This design was run with a modified .lib file in place of the original IHP SG13G2 PDK's. Gate delays, capacitances and power were changed (see the excerpt below), so these are not the results of the original IHP SG13G2. The PDK's .lef, .gds and wire RC files are unchanged.

### src/rtl/xadc_drp_responder.sv
// DRP slave that stands in for an XADC: a free-running four-channel sequencer
// publishes ramp codes in status-register layout, readable through a latency-matched DRP port.
module xadc_drp_responder #(
   parameter int CONV_CYCLES = 26,
   parameter int DRDY_LAT    = 4
) (
   input  logic        CLK100MHZ,
   input  logic        reset_in,
   input  logic [6:0]  daddr_in,
   input  logic        den_in,
   input  logic        dwe_in,
   input  logic [15:0] di_in,
   output logic [15:0] do_out,
   output logic        drdy_out,
   output logic        busy_out,
   output logic        eoc_out,
   output logic [4:0]  channel_out,
   output logic        drp_err_out
);

   // state  | meaning
   // S_IDLE | ready; den_in is accepted as a new request
   // S_WAIT | request in flight, counting down to the drdy pulse
   typedef enum logic {S_IDLE, S_WAIT} drp_state_t;

   localparam int TW = $clog2(CONV_CYCLES);
   localparam int LW = (DRDY_LAT > 1) ? $clog2(DRDY_LAT) : 1;
   localparam logic [TW-1:0] TC       = TW'(CONV_CYCLES - 1);
   localparam logic [LW-1:0] LAT_LOAD = LW'(DRDY_LAT - 1);
   localparam logic [LW-1:0] LAT_LAST = LW'(1);

   drp_state_t   r_state;
   logic [TW-1:0] r_timer;
   logic [1:0]   r_idx;
   logic [11:0]  r_code [4];
   logic [15:0]  r_cfg;
   logic [LW-1:0] r_cnt;
   logic [15:0]  r_rd_data;
   logic         r_is_rd;

   logic [15:0]  w_rdata;
   logic [4:0]   w_chan;
   logic [11:0]  w_step;
   logic         w_tc;
   logic         w_step_en;
   logic         w_cfg_wr;
   logic         w_hold_next;

   always_comb begin
      w_rdata = '0;
      case (daddr_in)
         7'h12:   w_rdata = {r_code[0], 4'h0};
         7'h13:   w_rdata = {r_code[1], 4'h0};
         7'h1A:   w_rdata = {r_code[2], 4'h0};
         7'h1B:   w_rdata = {r_code[3], 4'h0};
         7'h41:   w_rdata = r_cfg;
         default: w_rdata = '0;
      endcase
   end

   always_comb begin
      w_chan = 5'h12;
      case (r_idx)
         2'd0:    w_chan = 5'h12;
         2'd1:    w_chan = 5'h13;
         2'd2:    w_chan = 5'h1A;
         default: w_chan = 5'h1B;
      endcase
   end

   // channel k steps by 2^k, giving +1/+2/+4/+8 in sequence order
   assign w_step      = 12'd1 << r_idx;
   assign w_tc        = (r_timer == TC);
   assign w_step_en   = !r_cfg[0] && w_tc;
   assign w_cfg_wr    = (r_state == S_IDLE) && den_in && dwe_in && (daddr_in == 7'h41);
   // busy reflects the hold bit as it will stand in the next cycle
   assign w_hold_next = w_cfg_wr ? di_in[0] : r_cfg[0];

   always_ff @(posedge CLK100MHZ) begin
      if (reset_in) begin
         r_timer     <= '0;
         r_idx       <= '0;
         for (int i = 0; i < 4; i++) r_code[i] <= '0;
         eoc_out     <= 1'b0;
         channel_out <= '0;
         busy_out    <= 1'b0;
      end else begin
         eoc_out <= 1'b0;
         if (!r_cfg[0]) begin
            if (w_tc) begin
               r_timer        <= '0;
               r_code[r_idx]  <= r_code[r_idx] + w_step;
               r_idx          <= r_idx + 2'd1;
               eoc_out        <= 1'b1;
               channel_out    <= w_chan;
            end else begin
               r_timer <= r_timer + TW'(1);
            end
         end
         busy_out <= !w_hold_next && !w_step_en;
      end
   end

   always_ff @(posedge CLK100MHZ) begin
      if (reset_in) begin
         r_state     <= S_IDLE;
         r_cnt       <= '0;
         r_rd_data   <= '0;
         r_is_rd     <= 1'b0;
         r_cfg       <= '0;
         do_out      <= '0;
         drdy_out    <= 1'b0;
         drp_err_out <= 1'b0;
      end else begin
         drdy_out <= 1'b0;
         case (r_state)
            S_IDLE: begin
               if (den_in) begin
                  r_rd_data <= w_rdata;
                  r_is_rd   <= !dwe_in;
                  if (w_cfg_wr) r_cfg <= di_in;
                  if (DRDY_LAT == 1) begin
                     drdy_out <= 1'b1;
                     if (!dwe_in) do_out <= w_rdata;
                  end else begin
                     r_cnt   <= LAT_LOAD;
                     r_state <= S_WAIT;
                  end
               end
            end
            S_WAIT: begin
               if (den_in) drp_err_out <= 1'b1;
               r_cnt <= r_cnt - LW'(1);
               if (r_cnt == LAT_LAST) begin
                  drdy_out <= 1'b1;
                  if (r_is_rd) do_out <= r_rd_data;
                  r_state <= S_IDLE;
               end
            end
            default: r_state <= S_IDLE;
         endcase
      end
   end

endmodule

### config.mk
export PLATFORM = ihp-sg13g2
export DESIGN_NAME = xadc_drp_responder
export DESIGN_NICKNAME = d
export VERILOG_FILES = /design/src/rtl/xadc_drp_responder.sv
export SDC_FILE = /design/constraint.sdc
export NUM_CORES = 1
export LEC_CHECK = 0
export ABC_AREA = 1
export CELL_PAD_IN_SITES_DETAIL_PLACEMENT = 2
export CELL_PAD_IN_SITES_GLOBAL_PLACEMENT = 2
export CORE_ASPECT_RATIO = 0.6
export CORE_MARGIN = 24
export CORE_UTILIZATION = 31
export CTS_CLUSTER_DIAMETER = 150
export CTS_CLUSTER_SIZE = 6
export DETAILED_ROUTE_END_ITERATION = 16
export DONT_BUFFER_PORTS = 1
export GPL_TIMING_DRIVEN = 0
export LIB_FILES = /design/modified/sg13g2_stdcell_typ_1p20V_25C.lib
export MAX_ROUTING_LAYER = Metal4
export PLACE_DENSITY_LB_ADDON = 0.15
export SLEW_MARGIN = 10
export SYNTH_ARGS = -nofsm -noshare
export SYNTH_HDL_FRONTEND = slang
export SYNTH_SLANG_ARGS = --single-unit
### constraint.sdc
create_clock -name CLK100MHZ -period 1.92 [get_ports CLK100MHZ]
set_clock_uncertainty 0.05 [all_clocks]
set_input_delay 0.384 -clock CLK100MHZ [delete_from_list [all_inputs] [get_ports CLK100MHZ]]
set_output_delay 0.384 -clock CLK100MHZ [all_outputs]
set_load 0.05 [all_outputs]
### ihp-sg13g2_excerpts/config.mk
# Excerpt of ihp-sg13g2/config.mk
# A value set with ?= is a default, which the design's own settings replace.
export DONT_USE_CELLS += \
sg13g2_lgcp_1 \
sg13g2_sighold \
sg13g2_slgcp_1 \
sg13g2_dfrbp_2
export IO_PLACER_V ?= Metal2
export IO_PLACER_H ?= Metal3
export MIN_ROUTING_LAYER    ?= Metal2
export MAX_ROUTING_LAYER    ?= Metal5
### ihp-sg13g2_excerpts/tech.lef
# Excerpt of ihp-sg13g2/lef/sg13g2_tech.lef
LAYER Metal1
  TYPE ROUTING ;
  DIRECTION HORIZONTAL ;
  PITCH 0.42 ;
  WIDTH 0.16 ;
END Metal1
LAYER Metal2
  TYPE ROUTING ;
  DIRECTION VERTICAL ;
  PITCH 0.48 ;
  WIDTH 0.20 ;
END Metal2
LAYER Metal3
  TYPE ROUTING ;
  DIRECTION HORIZONTAL ;
  PITCH 0.42 ;
  WIDTH 0.20 ;
END Metal3
LAYER Metal4
  TYPE ROUTING ;
  DIRECTION VERTICAL ;
  PITCH 0.48 ;
  WIDTH 0.20 ;
END Metal4
LAYER Metal5
  TYPE ROUTING ;
  DIRECTION HORIZONTAL ;
  PITCH 0.42 ;
  WIDTH 0.20 ;
END Metal5
# Excerpt of ihp-sg13g2/lef/sg13g2_stdcell.lef
SITE CoreSite
  CLASS CORE ;
  SIZE 0.48 BY 3.78 ;
END CoreSite
### ihp-sg13g2_excerpts/setRC.tcl
# Excerpt of ihp-sg13g2/setRC.tcl
# Resistance in kohm and capacitance in pF, per um of wire. Final timing uses extracted values instead.
set_layer_rc -layer Metal2 -resistance 2.53519E-03 -capacitance 1.69121E-04
set_layer_rc -layer Metal3 -resistance 1.54329E-03 -capacitance 1.82832E-04
set_layer_rc -layer Metal4 -resistance 6.31424E-04 -capacitance 1.66454E-04
set_layer_rc -layer Metal5 -resistance 6.84051E-04 -capacitance 8.57431E-05
set_wire_rc -signal -resistance 2.07259E-03 -capacitance 1.73072E-04
set_wire_rc -clock -resistance 2.48603E-03 -capacitance 1.44812E-04
### ihp-sg13g2_excerpts/modified/cells.lib
/* modified .lib: these are not the original PDK's values */
/* An excerpt, not the whole library; the values are the modified ones that the flow read. Cells:
   for some kinds of gate, the type with the most total area after synthesis of the first run. Some
   cells of the worst setup path after layout of the first run are included. Some of that path's
   arcs have their delay table, with only the index points near the path's slews and loads. Further
   tables are examples, with their first few index points only. Everything else is left out. */
/* /design/modified/sg13g2_stdcell_typ_1p20V_25C.lib (modified) */
library (sg13g2_stdcell_typ_1p20V_25C) {
  delay_model : table_lookup;
  capacitive_load_unit (1,pf);
  leakage_power_unit : "1pW";
  time_unit : "1ns";
  voltage_unit : "1V";
  input_threshold_pct_fall : 50;
  input_threshold_pct_rise : 50;
  nom_voltage : 1.2;
  output_threshold_pct_fall : 50;
  output_threshold_pct_rise : 50;
  slew_lower_threshold_pct_fall : 20;
  slew_lower_threshold_pct_rise : 20;
  slew_upper_threshold_pct_fall : 80;
  slew_upper_threshold_pct_rise : 80;
  power_lut_template (POWER_7x7ds1) {
    variable_1 : input_transition_time;
    variable_2 : total_output_net_capacitance;
  }
  lu_table_template (TIMING_DELAY_7x7ds1) {
    variable_1 : input_net_transition;
    variable_2 : total_output_net_capacitance;
  }
  power_lut_template (passive_POWER_7x1ds1) {
    variable_1 : input_transition_time;
  }
  cell (sg13g2_a221oi_1) {
    area : 14.5152;
    cell_leakage_power : 107.342;
    pin (Y) {
      direction : "output";
      function : "!((A1*A2)+(B1*B2)+C1)";
      timing () {
        related_pin : "A1";
        timing_sense : negative_unate;
        timing_type : combinational;
        cell_rise (TIMING_DELAY_7x7ds1) {
          index_1 ("0.0186, 0.0966");
          index_2 ("0.001, 0.0234, 0.039");
          values ( \
            "0.0736851, 0.212071, 0.306995", \
            "0.0932445, 0.233082, 0.328242" \
          );
        }
      }
    }
    pin (A1) {
      direction : "input";
      capacitance : 0.00400484;
      rise_capacitance : 0.00397069;
      fall_capacitance : 0.004039;
    }
    pin (A2) {
      direction : "input";
      capacitance : 0.00405333;
      rise_capacitance : 0.00411853;
      fall_capacitance : 0.00398816;
    }
    pin (B1) {
      direction : "input";
      capacitance : 0.00394812;
      rise_capacitance : 0.00393688;
      fall_capacitance : 0.00395935;
    }
    pin (B2) {
      direction : "input";
      capacitance : 0.0040778;
      rise_capacitance : 0.00416509;
      fall_capacitance : 0.00399052;
    }
    pin (C1) {
      direction : "input";
      capacitance : 0.00385547;
      rise_capacitance : 0.00396005;
      fall_capacitance : 0.00375088;
    }
  }
  cell (sg13g2_and3_1) {
    area : 12.7008;
    cell_leakage_power : 79.1975;
    pin (X) {
      direction : "output";
      function : "(A*B*C)";
      timing () {
        related_pin : "A";
        timing_sense : positive_unate;
        timing_type : combinational;
        cell_rise (TIMING_DELAY_7x7ds1) {
          index_1 ("0.0186, 0.0966, 0.174");
          index_2 ("0.001, 0.0234");
          values ( \
            "0.0791124, 0.145647", \
            "0.107096, 0.17408", \
            "0.127467, 0.195802" \
          );
        }
      }
    }
    pin (A) {
      direction : "input";
      capacitance : 0.00238358;
      rise_capacitance : 0.00237688;
      fall_capacitance : 0.00239026;
    }
    pin (B) {
      direction : "input";
      capacitance : 0.00236355;
      rise_capacitance : 0.00240314;
      fall_capacitance : 0.00232395;
    }
    pin (C) {
      direction : "input";
      capacitance : 0.00237113;
      rise_capacitance : 0.00242201;
      fall_capacitance : 0.00232025;
    }
  }
  cell (sg13g2_buf_1) {
    area : 7.2576;
    cell_leakage_power : 72.8092;
    pin (X) {
      direction : "output";
      function : "A";
    }
    pin (A) {
      direction : "input";
      capacitance : 0.00219549;
      rise_capacitance : 0.00222395;
      fall_capacitance : 0.00216703;
    }
  }
  cell (sg13g2_buf_4) {
    area : 14.5152;
    pin (X) {
      direction : "output";
      function : "A";
      timing () {
        related_pin : "A";
        timing_sense : positive_unate;
        timing_type : combinational;
        cell_rise (TIMING_DELAY_7x7ds1) {
          index_1 ("0.0966, 0.174, 0.3294");
          index_2 ("0.001, 0.0936");
          values ( \
            "0.0641603, 0.107932", \
            "0.0809793, 0.12616", \
            "0.106029, 0.154269" \
          );
        }
      }
    }
    pin (A) {
      direction : "input";
      capacitance : 0.00359109;
      rise_capacitance : 0.00374342;
      fall_capacitance : 0.00343876;
    }
  }
  cell (sg13g2_dfrbpq_1) {
    area : 48.9888;
    cell_leakage_power : 255.258;
    pin (Q) {
      direction : "output";
      function : "IQ";
      timing () {
        related_pin : "CLK";
        timing_sense : non_unate;
        timing_type : rising_edge;
        cell_rise (TIMING_DELAY_7x7ds1) {
          index_1 ("0.0186, 0.0966");
          index_2 ("0.001, 0.0234");
          values ( \
            "0.129739, 0.183891", \
            "0.160923, 0.215553" \
          );
        }
      }
    }
    pin (CLK) {
      direction : "input";
      capacitance : 0.00324053;
      rise_capacitance : 0.00347414;
      fall_capacitance : 0.00296797;
      internal_power () {
        rise_power (passive_POWER_7x1ds1) {
          index_1 ("0.0186, 0.0966");
          values ( \
            "0.0134771, 0.0130058" \
          );
        }
      }
    }
    pin (D) {
      direction : "input";
      capacitance : 0.00166096;
      rise_capacitance : 0.00164915;
      fall_capacitance : 0.00167277;
    }
    pin (RESET_B) {
      direction : "input";
      capacitance : 0.00595139;
      rise_capacitance : 0.00596301;
      fall_capacitance : 0.0059417;
    }
    ff (IQ,IQN) {
      clear : "RESET_B'";
      clocked_on : "CLK";
      next_state : "D";
    }
  }
  cell (sg13g2_inv_1) {
    area : 5.4432;
    cell_leakage_power : 35.9118;
    pin (Y) {
      direction : "output";
      function : "!(A)";
      internal_power () {
        related_pin : "A";
        rise_power (POWER_7x7ds1) {
          index_1 ("0.0186, 0.0966");
          index_2 ("0.001, 0.0234");
          values ( \
            "0.00282417, 0.00363171", \
            "0.00282333, 0.00318218" \
          );
        }
      }
    }
    pin (A) {
      direction : "input";
      capacitance : 0.0026954;
      rise_capacitance : 0.00274405;
      fall_capacitance : 0.00264677;
    }
  }
  cell (sg13g2_inv_2) {
    area : 7.2576;
    pin (Y) {
      direction : "output";
      function : "!(A)";
      timing () {
        related_pin : "A";
        timing_sense : negative_unate;
        timing_type : combinational;
        cell_rise (TIMING_DELAY_7x7ds1) {
          index_1 ("0.0966, 0.174, 0.3294");
          index_2 ("0.001, 0.0468");
          values ( \
            "0.0218813, 0.0823654", \
            "0.0268622, 0.104068", \
            "0.0328083, 0.137857" \
          );
        }
      }
    }
    pin (A) {
      direction : "input";
      capacitance : 0.00533439;
      rise_capacitance : 0.00542982;
      fall_capacitance : 0.00523895;
    }
  }
  cell (sg13g2_nand2_1) {
    area : 7.2576;
    cell_leakage_power : 62.5591;
    pin (Y) {
      direction : "output";
      function : "!(A*B)";
      internal_power () {
        related_pin : "B";
        rise_power (POWER_7x7ds1) {
          index_1 ("0.0186, 0.0966");
          index_2 ("0.001, 0.0234");
          values ( \
            "0.00276214, 0.00297105", \
            "0.00254612, 0.00277829" \
          );
        }
      }
    }
    pin (A) {
      direction : "input";
      capacitance : 0.00395372;
      rise_capacitance : 0.00401087;
      fall_capacitance : 0.00389658;
    }
    pin (B) {
      direction : "input";
      capacitance : 0.00408002;
      rise_capacitance : 0.00424156;
      fall_capacitance : 0.00391847;
    }
  }
  cell (sg13g2_nand2_2) {
    area : 10.8864;
    pin (Y) {
      direction : "output";
      function : "!(A*B)";
      timing () {
        related_pin : "A";
        timing_sense : negative_unate;
        timing_type : combinational;
        cell_rise (TIMING_DELAY_7x7ds1) {
          index_1 ("0.0186, 0.0966");
          index_2 ("0.001, 0.0468");
          values ( \
            "0.0134936, 0.0572174", \
            "0.0257215, 0.0853723" \
          );
        }
      }
    }
    pin (A) {
      direction : "input";
      capacitance : 0.00766052;
      rise_capacitance : 0.00778738;
      fall_capacitance : 0.00753367;
    }
    pin (B) {
      direction : "input";
      capacitance : 0.00782699;
      rise_capacitance : 0.00815466;
      fall_capacitance : 0.00749931;
    }
  }
  cell (sg13g2_nor2_1) {
    area : 7.2576;
    cell_leakage_power : 56.388;
    pin (Y) {
      direction : "output";
      function : "!(A+B)";
    }
    pin (A) {
      direction : "input";
      capacitance : 0.00361841;
      rise_capacitance : 0.00358449;
      fall_capacitance : 0.00365232;
    }
    pin (B) {
      direction : "input";
      capacitance : 0.00347368;
      rise_capacitance : 0.0035614;
      fall_capacitance : 0.00338595;
    }
  }
  cell (sg13g2_nor2b_1) {
    area : 9.072;
    pin (Y) {
      direction : "output";
      function : "!(A+!B_N)";
      timing () {
        related_pin : "B_N";
        timing_sense : positive_unate;
        timing_type : combinational;
        cell_rise (TIMING_DELAY_7x7ds1) {
          index_1 ("0.0186, 0.0966");
          index_2 ("0.001, 0.0234, 0.039");
          values ( \
            "0.0718906, 0.203199, 0.292994", \
            "0.105429, 0.236985, 0.327056" \
          );
        }
      }
    }
    pin (A) {
      direction : "input";
      capacitance : 0.00347894;
      rise_capacitance : 0.00356688;
      fall_capacitance : 0.003391;
    }
    pin (B_N) {
      direction : "input";
      capacitance : 0.00269646;
      rise_capacitance : 0.00273239;
      fall_capacitance : 0.00266053;
    }
  }
  cell (sg13g2_o21ai_1) {
    area : 9.072;
    cell_leakage_power : 112.71;
    pin (Y) {
      direction : "output";
      function : "!((A1+A2)*B1)";
      timing () {
        related_pin : "A2";
        timing_sense : negative_unate;
        timing_type : combinational;
        cell_fall (TIMING_DELAY_7x7ds1) {
          index_1 ("0.0966, 0.174");
          index_2 ("0.001, 0.0234");
          values ( \
            "0.0550577, 0.148492", \
            "0.0662387, 0.173934" \
          );
        }
      }
    }
    pin (A1) {
      direction : "input";
      capacitance : 0.00451788;
      rise_capacitance : 0.004642;
      fall_capacitance : 0.00439375;
    }
    pin (A2) {
      direction : "input";
      capacitance : 0.0044764;
      rise_capacitance : 0.0047269;
      fall_capacitance : 0.0042259;
    }
    pin (B1) {
      direction : "input";
      capacitance : 0.0043009;
      rise_capacitance : 0.00442149;
      fall_capacitance : 0.00418032;
    }
  }
  cell (sg13g2_tiehi) {
    area : 7.2576;
    cell_leakage_power : 33.6783;
    pin (L_HI) {
      direction : "output";
      function : "1";
    }
  }
  cell (sg13g2_xnor2_1) {
    area : 14.5152;
    cell_leakage_power : 167.5;
    pin (Y) {
      direction : "output";
      function : "!(A^B)";
      timing () {
        related_pin : "A";
        timing_sense : non_unate;
        timing_type : combinational;
        cell_rise (TIMING_DELAY_7x7ds1) {
          index_1 ("0.0186, 0.0966");
          index_2 ("0.001, 0.0234, 0.039");
          values ( \
            "0.0391652, 0.134219, 0.19897", \
            "0.0589952, 0.15738, 0.222393" \
          );
        }
      }
    }
    pin (A) {
      direction : "input";
      capacitance : 0.00668993;
      rise_capacitance : 0.00672943;
      fall_capacitance : 0.00665043;
    }
    pin (B) {
      direction : "input";
      capacitance : 0.00605509;
      rise_capacitance : 0.00608044;
      fall_capacitance : 0.00602974;
    }
  }
}
Results with the modified .lib:
* After elaboration in Yosys (flattened, before gate mapping)
Memory sizes are Yosys's and may differ from the RTL's. A register that Yosys moved wholly into a read port is not among the register bits. Cells that the tools add are included.
Operators by class: add/subtract/negate cells 4, shifts and indexed selects 1, mux-type cells 21, reduce and logical (&&, ||, !) cells 17, equality and inequality tests 10, bitwise operators 2
Operator list (number):
- $pmux W16 S5 | 1
- $eq A7 B5 Y1 const B | 4
- $add A12 B12 Y12 | 1
- $mux W12 | 1
- $pmux W4 S3 | 1
- $reduce_or A12 Y1 | 1
- $shl A1 B2 Y12 const A | 1
- $mux W1 | 11
- $mux W2 | 4
- $eq A7 B7 Y1 const B | 1
- $reduce_and A2 Y1 | 3
- $reduce_and A3 Y1 | 2
- $add A5 B1 Y5 const B | 1
- $eq A5 B5 Y1 const B | 1
- $logic_and A1 B1 Y1 | 5
- $mux W5 | 1
- $eq A2 B1 Y1 const B | 2
- $logic_not A1 Y1 | 4
- $pmux W2 S2 | 1
- $add A2 B1 Y2 const B | 1
- $eq A2 B2 Y1 const B | 1
- $logic_not A2 Y1 | 1
- $ne A2 B2 Y1 const B | 1
- $not A1 Y1 | 2
- other kinds (3) | 3
Word-level totals: bits in writable memories 48, output and inout bits 25, memories kept 1, input port bits 27, bits in registers 68
Memory list:
- r_code | words 4, bits a word 12, read ports 5, clocked after Yosys merged registers in 1, write ports 4, RTL line 35 | logic [11:0] r_code [4];

* Depth between registers and ports, before layout
Gate-level depths: netlist of the first run.
depth in word-level cells 7, depth in mapped cells 21, mapped depth without buffers 20

* Worst setup path before layout of the first run
OpenSTA, ideal clock, no wires.
path kind input-to-reg, from input port daddr_in[2], to register r_cfg[10], setup time 0.094 ns, arrival 1.220 ns, path buffers 1, data required time 1.776 ns, path slack 0.556 ns, cell stages on the path 9, cells stage by stage nor2_1 -> nand3_1 -> nor4_2 -> nand2_2 -> inv_1 -> buf_2 -> nand2b_1 -> nand3_1 -> inv_1
On the way: longest elaborated chain between the ends 3
Ends and longest elaborated chain:
- start: declaration | RTL line 9 | input logic [6:0] daddr_in,
- $eq A7 B7 Y1 | RTL line 75 | assign w_cfg_wr = (r_state == S_IDLE) && den_in && dwe_in && (daddr_in == 7'h41);
- $logic_and A1 B1 Y1 | RTL line 75
- $reduce_and A3 Y1 (no source line)
- end signal: assignment | RTL line 121 | if (w_cfg_wr) r_cfg <= di_in;
- end: declaration | RTL line 36 | logic [15:0] r_cfg;
No other way between the ends. A chain may end at the register's enable or synchronous reset.

* The excerpt's cells in the synthesized netlist of the first run
Instances and area:
- dfrbpq_1 | number 116, area 5682.7 µm²
- nand2_1 | number 164, area 1190.2 µm²
- inv_1 | number 120, area 653.2 µm²
- o21ai_1 | number 64, area 580.6 µm²
- a221oi_1 | number 24, area 348.4 µm²
- buf_1 | number 24, area 174.2 µm²
- nand2_2 | number 8, area 87.1 µm²
- nor2_1 | number 11, area 79.8 µm²
- buf_4 | number 3, area 43.5 µm²
- inv_2 | number 4, area 29.0 µm²
- xnor2_1 | number 1, area 14.5 µm²
- and3_1 | number 1, area 12.7 µm²
- nor2b_1 | number 1, area 9.1 µm²
- tiehi | number 1, area 7.3 µm²
- types not in the excerpt (13) | number 186, area 1825.0 µm²
- total | number 728, area 10737.4 µm²

* Cell delays on the worst setup path of the routed design of the first run
With extracted wires. A load is pins plus wire; the timer also models wire resistance, so a delay can differ from the table's value at that load.
Start of the path: path kind reg-to-reg, launch clock arrival 0.1895 ns
Arc by arc:
- dfrbpq_1 | pins CLK -> Q, edge in and out rise -> rise, wire delay to the input 0.0000 ns, input transition 0.0125 ns, fanout 2, load 0.0134 pF, arc delay 0.1571 ns, arrival at the output 0.3466 ns
- buf_8 | pins A -> X, edge in and out rise -> rise, wire delay to the input 0.0002 ns, input transition 0.0522 ns, fanout 3, load 0.0209 pF, arc delay 0.0455 ns, arrival at the output 0.3923 ns
- buf_1 | pins A -> X, edge in and out rise -> rise, wire delay to the input 0.0004 ns, input transition 0.0143 ns, fanout 8, load 0.0538 pF, arc delay 0.1121 ns, arrival at the output 0.5048 ns
- buf_4 | pins A -> X, edge in and out rise -> rise, wire delay to the input 0.0016 ns, input transition 0.1276 ns, fanout 3, load 0.0212 pF, arc delay 0.0805 ns, arrival at the output 0.5869 ns
- buf_1 | pins A -> X, edge in and out rise -> rise, wire delay to the input 0.0000 ns, input transition 0.0236 ns, fanout 8, load 0.0610 pF, arc delay 0.1262 ns, arrival at the output 0.7130 ns
- o21ai_1 | pins A2 -> Y, edge in and out rise -> fall, wire delay to the input 0.0005 ns, input transition 0.1438 ns, fanout 2, load 0.0127 pF, arc delay 0.1153 ns, arrival at the output 0.8288 ns
- nand3_1 | pins B -> Y, edge in and out fall -> rise, wire delay to the input 0.0001 ns, input transition 0.0837 ns, fanout 2, load 0.0131 pF, arc delay 0.0621 ns, arrival at the output 0.8910 ns
- nor2b_1 | pins B_N -> Y, edge in and out rise -> rise, wire delay to the input 0.0001 ns, input transition 0.0511 ns, fanout 3, load 0.0206 pF, arc delay 0.2009 ns, arrival at the output 1.0919 ns
- nand2_2 | pins B -> Y, edge in and out rise -> fall, wire delay to the input 0.0002 ns, input transition 0.1851 ns, fanout 1, load 0.0081 pF, arc delay 0.0612 ns, arrival at the output 1.1532 ns
- nand2_2 | pins A -> Y, edge in and out fall -> rise, wire delay to the input 0.0000 ns, input transition 0.0353 ns, fanout 5, load 0.0324 pF, arc delay 0.0480 ns, arrival at the output 1.2013 ns
- nand4_1 | pins A -> Y, edge in and out rise -> fall, wire delay to the input 0.0006 ns, input transition 0.0577 ns, fanout 3, load 0.0242 pF, arc delay 0.1708 ns, arrival at the output 1.3728 ns
- inv_2 | pins A -> Y, edge in and out fall -> rise, wire delay to the input 0.0005 ns, input transition 0.1933 ns, fanout 2, load 0.0104 pF, arc delay 0.0442 ns, arrival at the output 1.4174 ns
- nand4_1 | pins A -> Y, edge in and out rise -> fall, wire delay to the input 0.0001 ns, input transition 0.0356 ns, fanout 3, load 0.0202 pF, arc delay 0.1433 ns, arrival at the output 1.5608 ns
- inv_2 | pins A -> Y, edge in and out fall -> rise, wire delay to the input 0.0002 ns, input transition 0.1657 ns, fanout 2, load 0.0133 pF, arc delay 0.0465 ns, arrival at the output 1.6076 ns
- nand2_2 | pins A -> Y, edge in and out rise -> fall, wire delay to the input 0.0001 ns, input transition 0.0370 ns, fanout 5, load 0.0366 pF, arc delay 0.0755 ns, arrival at the output 1.6831 ns
- nand2_2 | pins A -> Y, edge in and out fall -> rise, wire delay to the input 0.0002 ns, input transition 0.0860 ns, fanout 4, load 0.0205 pF, arc delay 0.0484 ns, arrival at the output 1.7318 ns
- nand3_1 | pins A -> Y, edge in and out rise -> fall, wire delay to the input 0.0002 ns, input transition 0.0404 ns, fanout 1, load 0.0065 pF, arc delay 0.0563 ns, arrival at the output 1.7883 ns
- nand2_1 | pins A -> Y, edge in and out fall -> rise, wire delay to the input 0.0001 ns, input transition 0.0524 ns, fanout 1, load 0.0022 pF, arc delay 0.0236 ns, arrival at the output 1.8119 ns
End of the path: arrival 1.8119 ns, data required time 1.9701 ns, path slack 0.1581 ns

Results with the modified .lib:
==> summary.md, run 1 <==
| Metric | Value |
|---|---|
| Number of H-tree levels | 5 |
| Antenna violations before repair | 0 |
| Clock net sink count | 116 |
| Number of buffers inserted during clock tree synthesis | 49 |
| Count of unresolved DRC violations after routing | 0 |
| Port Buf Inserts | 0 |
| Failing checks | fanout limit |
| Worst Setup Path Type | flop to flop |
| Pin count of the biggest net entering global routing | 17 |
| Drt total wl | 31.7 mm |
| Post-synthesis instance area | 0.0107 mm² |
| Fill cell instance count of the final layout | 2296 |
| Total power | 8.90 mW |
| Mean Syn Cell Area | 14.7 µm² |
| Power dissipated by switching net loads | 1.25 mW |
| Die boundary width | 288 µm |
| I/O pin count | 52 |
| Slew headroom | 78.9% |
| Maximum single-stage delay on the critical path | 200 ps |
| Leak Pwr | 763 nW |
| Maximum frequency from static timing analysis | 568 MHz |
| Die boundary height | 192 µm |
| Syn-to-layout area delta | 25.8% |
| Maximum vdd ir drop | 19200 µV |
| Number of nets with antenna violations after detailed routing | 0 |
| Final Max Slew Viols | 0 |
| Gate power share | 2.4% |
| Type of element capturing the critical path | flop |
| Cell-by-cell trace of the critical path | buf_8, buf_1, buf_4, buf_1, o21ai_1, nand3_1, nor2b_1, nand2_2, nand2_2, nand4_1, inv_2, nand4_1, inv_2, nand2_2, nand2_2, nand3_1, nand2_1 |
| CTS Root Buffer Type | sg13g2_buf_8 |
| Initial Utilization | 32.0% |
| Area of the core | 0.0336 mm² |
| Worst slew pin tran | 530 ps |
| Routed length per instance | 33.8 µm |
| Worst Hold Margin | 186 ps |
| Commonest non-fill, non-tap cell in the layout | sg13g2_nand2_1 |
| Overall overflow remaining after global route | 0 |
| Seq. cell area | 0.00568 mm² |
| First-pass GRT wire length | 47.2 mm |
| Routability-driven placement congestion ratio | 0.613 |
| Via density | 5.63 |
| Worst-path fanout max | 8 |
| Setup TNS Final | 0 ps |
| DIE AREA | 0.0554 mm² |
| Metal4 global-route usage | 0.118% |
| Final Hold Viols | 0 |
| DRT Pass-1 Iters | 4 |
| Data arrival time of the worst path | 1810 ps |
| Power per cell area | 659 mW/mm² |
| Instance count of the mapped netlist | 728 |
| Hold Path Class | flop to flop |
| Proportion of total power due to net switching | 14.0% |
| Internal portion of total power | 7.65 mW |
| Register area share after synthesis | 52.9% |
| Number of well taps | 0 |
| Clock slew at the register clock pins of the worst setup and hold paths | 10 ps |
| Outcome | finished, violations left |
| Fraction of the cycle the final worst path needs | 91.8% |
| Clock network latency to the later pin of the worst-skew pair | 200 ps |
| Count of final setup violators | 0 |
| Longest Clk Path Bufs | 3 |
| Most Frequent Cell on Critical Path | sg13g2_nand2_2 |
| Area occupied by multi-input gates | 0.00407 mm² |
| Fraction of final layout cells with drive strength greater than 1 | 9.06% |
| Synthesis Warnings | 1 |
| Pins over their fanout limit | 1 |
| Via count of the first global-routing pass | 6089 |
| Layer with the highest usage after global routing | Metal2 |
| Flop pwr share | 46.1% |
| Total via count in the routed design | 5281 |
| Number of inserted diodes | 0 |
| Detailed Route Iter0 Violations | 230 |
| Global-route usage over all layers | 10.6% |
| Worst EP required | 1970 ps |
| Half-perimeter wire length after detailed placement | 25.0 mm |
| Final net count | 955 |
| Post-synthesis sequential element count | 116 |
| Max_cap viols | 0 |
| Critical path startpoint category | flop |
| Metal3 Usage GRT | 13.9% |
| Min cycle time layout | 1760 ps |
| Count of standard-cell rows | 37 |
| CTS tree | done |
| Post-synth cell types | 27 |
| Cell type of the slowest stage on the worst timing path | sg13g2_nor2b_1 |
| Clock Power Share | 51.5% |
| Commonest cells after routing, fill and taps aside | 163 x sg13g2_nand2_1, 120 x sg13g2_inv_1, 116 x sg13g2_dfrbpq_1, 116 x sg13g2_tiehi, 65 x sg13g2_nand3_1 |
| Metal2 Use GR | 16.8% |
| Setup repair after global routing missed its margin | no |
==> routing by layer <==
metal   wire length (µm)  share of wire, %
Metal2             15400                49
Metal3             15900                50
Metal4               396               1.2
Metal5                 0                 0
==> synthesized netlist by cell type, drive strengths merged <==
| master | count | area, µm² |
|---|---|---|
| a21o | 17 | 216 |
| a21oi | 32 | 290 |
| a221oi | 24 | 348 |
| a22oi | 7 | 75.9 |
| and3 | 1 | 12.7 |
| buf | 32 | 292 |
| dfrbpq | 116 | 5680 |
| inv | 124 | 682 |
| nand2 | 172 | 1280 |
| nand2b | 48 | 435 |
| nand3 | 65 | 590 |
| nand3b | 3 | 38.1 |
| nand4 | 5 | 54.4 |
| nor2 | 12 | 90.7 |
| nor2b | 1 | 9.07 |
| nor4 | 2 | 32.7 |
| o21ai | 64 | 581 |
| tiehi | 1 | 7.26 |
| tielo | 1 | 7.26 |
| xnor2 | 1 | 14.5 |
==> power by group through the flow <==
stage	clock network (mW)	logic [mW]	registers, mW
floorplan	0	0.146	4.11
global placement	0	0.188	4.12
detailed placement	0	0.208	4.12
CTS	4.61	0.210	4.10
global route	4.75	0.241	4.10
finish	4.59	0.215	4.10
==> cell type report <==
cell class / instances / share of cell area (%)
Buffer: 32 / 2.16
Clock buffer: 61 / 12.4
Inverter: 124 / 5.05
Multi-Input combinational cell: 454 / 30.2
Sequential cell: 116 / 42.1
Tie cell: 117 / 6.29
Timing Repair Buffer: 34 / 1.83
==> kinds of logic (layout without fill, tap and decap cells) <==
family          count (synthesis)  in the layout  share of synthesized area (%)
xor+xnor                        1              1                          0.135
compound gates                144            144                           14.1
flops                         116            116                           52.9
buf+inv                       156            251                           9.07
other cells                     2            117                          0.135
simple gates                  309            309                           23.7
==> worst paths after layout <==
kind | slack (ps) | cells past startpoint | from | to
worst min-delay path | 190 | 2 | r_rd_data[8] | r_rd_data[8]
worst max-delay path | 160 | 17 | flop | r_code[1][11]
worst min register to register | 190 | 2 | r_rd_data[8] | r_rd_data[8]
worst max register to register | 160 | 17 | flop | r_code[1][11]
==> through the flow <==
step | utilization (%) | cell area (µm²) | worst slack, ps | cells
after floorplan | - | 11600 | 556 | 843
after global placement | 34.5 | 11600 | 127 | 843
after detailed placement | 35.2 | 11800 | -25.0 | 877
after CTS | 40.2 | 13500 | 91.0 | 938
after global routing | 40.2 | 13500 | 14.7 | 938
final | 40.2 | 13500 | 158 | 938
==> flip-flops by register name, indices dropped and copies added, names as in the netlist, named ones only <==
| signal | flops |
|---|---|
| r_timer | 5 |
| channel_out | 3 |
| busy_out | 1 |
| r_idx | 2 |
| r_is_rd | 1 |
| r_cfg | 16 |
| do_out | 16 |
| r_state | 1 |
| drdy_out | 1 |
| drp_err_out | 1 |
| eoc_out | 1 |
| r_cnt | 2 |
| r_rd_data | 16 |
| r_code | 48 |
==> timing repair <==
item,CTS,global route
resized for setup,1,1
setup buffers,0,0
setup endpoints to repair,8,16
hold buffers,0,0
==> worst max-delay path, delay by kind of cell, from the launching register on <==
kind	cells	cell delay, ps
buf+inv	6	460
compound gates	1	120
simple gates	10	890
flops	1	160
(Power assumes the default switching activity.)
==> run 2: changes to the inputs <==
==> constraint.sdc (replaced) <==
create_clock -name CLK100MHZ -period 2.04 [get_ports CLK100MHZ]
set_clock_uncertainty 0.05 [all_clocks]
set_input_delay 0.408 -clock CLK100MHZ [delete_from_list [all_inputs] [get_ports CLK100MHZ]]
set_output_delay 0.408 -clock CLK100MHZ [all_outputs]
set_load 0.05 [all_outputs]
Results with the modified .lib:
==> summary.md, run 2 (synthesis gave the netlist of run 1 again) <==
| Metric | Value |
|---|---|
| Final net count | 955 |
| Clock Power Share | 51.5% |
| Die boundary height | 192 µm |
| Total via count in the routed design | 5293 |
| Clock net sink count | 116 |
| Number of inserted diodes | 0 |
| Routability-driven placement congestion ratio | 0.613 |
| Kind of cell with the highest combined delay on the critical path | simple AND/OR/NAND/NOR gates |
| Fraction of the cycle the final worst path needs | 86.1% |
| Global-route usage over all layers | 10.6% |
| Area of the core | 0.0336 mm² |
| Data arrival time of the worst path | 1810 ps |
| Failing checks | fanout limit |
| Most Frequent Cell on Critical Path | sg13g2_nand2_2 |
| Commonest cells after routing, fill and taps aside | 163 x sg13g2_nand2_1, 120 x sg13g2_inv_1, 116 x sg13g2_dfrbpq_1, 116 x sg13g2_tiehi, 65 x sg13g2_nand3_1 |
| Setup repair after global routing missed its margin | no |
| Port Buf Inserts | 0 |
| Detailed Route Iter0 Violations | 242 |
| Placed cell count | 877 |
| Slew headroom | 78.8% |
| Outcome | finished, violations left |
| CP Buf/Inv Count | 6 |
| Maximum single-stage delay on the critical path | 200 ps |
| Count of buffers added by post-CTS timing repair for setup | 0 |
| Quantity of hold-fixing buffers added after cts | 0 |
| Fraction of final layout cells with drive strength greater than 1 | 8.96% |
| Cell-by-cell trace of the critical path | buf_8, buf_1, buf_4, buf_1, o21ai_1, nand3_1, nor2b_1, nand2_2, nand2_2, nand4_1, inv_2, nand4_1, inv_2, nand2_2, nand2_2, nand3_1, nand2_1 |
| Max FFs per register | 48 |
| Drt total wl | 31.7 mm |
| CTS Root Buffer Type | sg13g2_buf_8 |
| Count of final setup violators | 0 |
| Clock slew at the register clock pins of the worst setup and hold paths | 10 ps |
| Pins over their fanout limit | 1 |
| Via count of the first global-routing pass | 6092 |
| Power dissipated by switching net loads | 1.17 mW |
| Routed length per instance | 33.8 µm |
| Via density | 5.64 |
| Cell type of the slowest stage on the worst timing path | sg13g2_nor2b_1 |
| Power per cell area | 620 mW/mm² |
| Number of gates given a new drive strength after cts | 0 |
| Worst-path fanout max | 8 |
| Final Max Slew Viols | 0 |
| Number of buffers inserted during clock tree synthesis | 49 |
| Min cycle time layout | 1760 ps |
| Maximum vdd ir drop | 18000 µV |
| Syn-to-layout area delta | 25.7% |
| Max_cap viols | 0 |
| Worst Setup Path Type | flop to flop |
| Initial Utilization | 32.0% |
| Maximum frequency from static timing analysis | 569 MHz |
| Worst slew pin tran | 531 ps |
| Proportion of total power due to net switching | 14.0% |
| Commonest non-fill, non-tap cell in the layout | sg13g2_nand2_1 |
| Leak Pwr | 763 nW |
| Reg with most FFs | r_code |
| Count of standard-cell rows | 37 |
| Pin count of the biggest net entering global routing | 17 |
| Clock network latency to the later pin of the worst-skew pair | 200 ps |
| Final Hold Viols | 0 |
| Number of H-tree levels | 5 |
| First-pass GRT wire length | 47.2 mm |
| Worst EP required | 2090 ps |
| Die boundary width | 288 µm |
| DRT Pass-1 Iters | 4 |
| Critical path startpoint category | flop |
| Count of unresolved DRC violations after routing | 0 |
| Number of well taps | 0 |
| Setup TNS Final | 0 ps |
| Gate power share | 2.4% |
| Internal portion of total power | 7.20 mW |
| Number of nets with antenna violations after detailed routing | 0 |
| Type of element capturing the critical path | flop |
| DIE AREA | 0.0554 mm² |
| Longest Clk Path Bufs | 3 |
| Overall overflow remaining after global route | 0 |
| Hold Path Class | flop to flop |
| Flop pwr share | 46.1% |
| Non-filler instance count after layout | 938 |
| CTS tree | done |
| I/O pin count | 52 |
| Half-perimeter wire length after detailed placement | 25.0 mm |
| Antenna violations before repair | 0 |
## run 2: cell types whose count changed in the layout (fill, tap and decap cells not counted)
cell | before | now
sg13g2_nor2_1 | 10 | 11
sg13g2_nor2_2 | 2 | 1
## run 2: worst register-to-register path: stages (launching register included)
cell and delay, ps:
sg13g2_dfrbpq_1 160, sg13g2_buf_8 50, sg13g2_buf_1 110, sg13g2_buf_4 80, sg13g2_buf_1 120, sg13g2_o21ai_1 110, sg13g2_nand3_1 60, sg13g2_nor2b_1 200
sg13g2_nand2_2 60, sg13g2_nand2_2 50, sg13g2_nand4_1 170, sg13g2_inv_2 40, sg13g2_nand4_1 140, sg13g2_inv_2 50, sg13g2_nand2_2 80, sg13g2_nand2_2 50
sg13g2_nand3_1 60, sg13g2_nand2_1 20
## run 2: per-layer routing
metal / track usage, % / routed length [µm] / vias to the layer above
Metal1: - / - / 2750
Metal2: 16.7 / 15300 / 2473
Metal3: 13.9 / 15900 / 70
Metal4: 0.118 / 510 / 0
Metal5: - / 0 / -
## run 2: power groups by stage
stage / combinational, mW / sequential [mW] / clock (mW)
4_1_cts: 0.197 / 3.86 / 4.34
3_5_place_dp: 0.196 / 3.88 / 0
3_3_place_gp: 0.177 / 3.88 / 0
5_1_grt: 0.226 / 3.86 / 4.47
2_1_floorplan: 0.138 / 3.87 / 0
6_report: 0.202 / 3.86 / 4.31
## run 2: path summary, 6_finish.rpt
check	from	endpoint	slack (ps)	cells after the start
worst max-delay path	flop	r_code[1][11]	280	17
worst min-delay path	r_rd_data[8]	r_rd_data[8]	190	2
worst max register to register	flop	r_code[1][11]	280	17
worst min register to register	r_rd_data[8]	r_rd_data[8]	190	2
## run 2: per-stage QoR
step	cell area (µm²)	util (%)	power [mW]	hold WS (ps)	setup slack (ps)
global placement	11600	34.5	4.05	173	247
global route	13500	40.2	8.56	203	59.1
CTS	13500	40.2	8.40	189	55.3
finish	13500	40.2	8.38	186	284
floorplan	11600	-	4.01	165	652
detailed placement	11800	35.2	4.07	183	95.0
## run 2: cell type report
cell class / count / area (µm²)
Sequential cell: 116 / 5680
Clock buffer: 61 / 1680
Tie cell: 117 / 849
Buffer: 32 / 292
Inverter: 124 / 682
Fill cell: 2298 / 20100
Timing Repair Buffer: 34 / 247
Multi-Input combinational cell: 454 / 4070
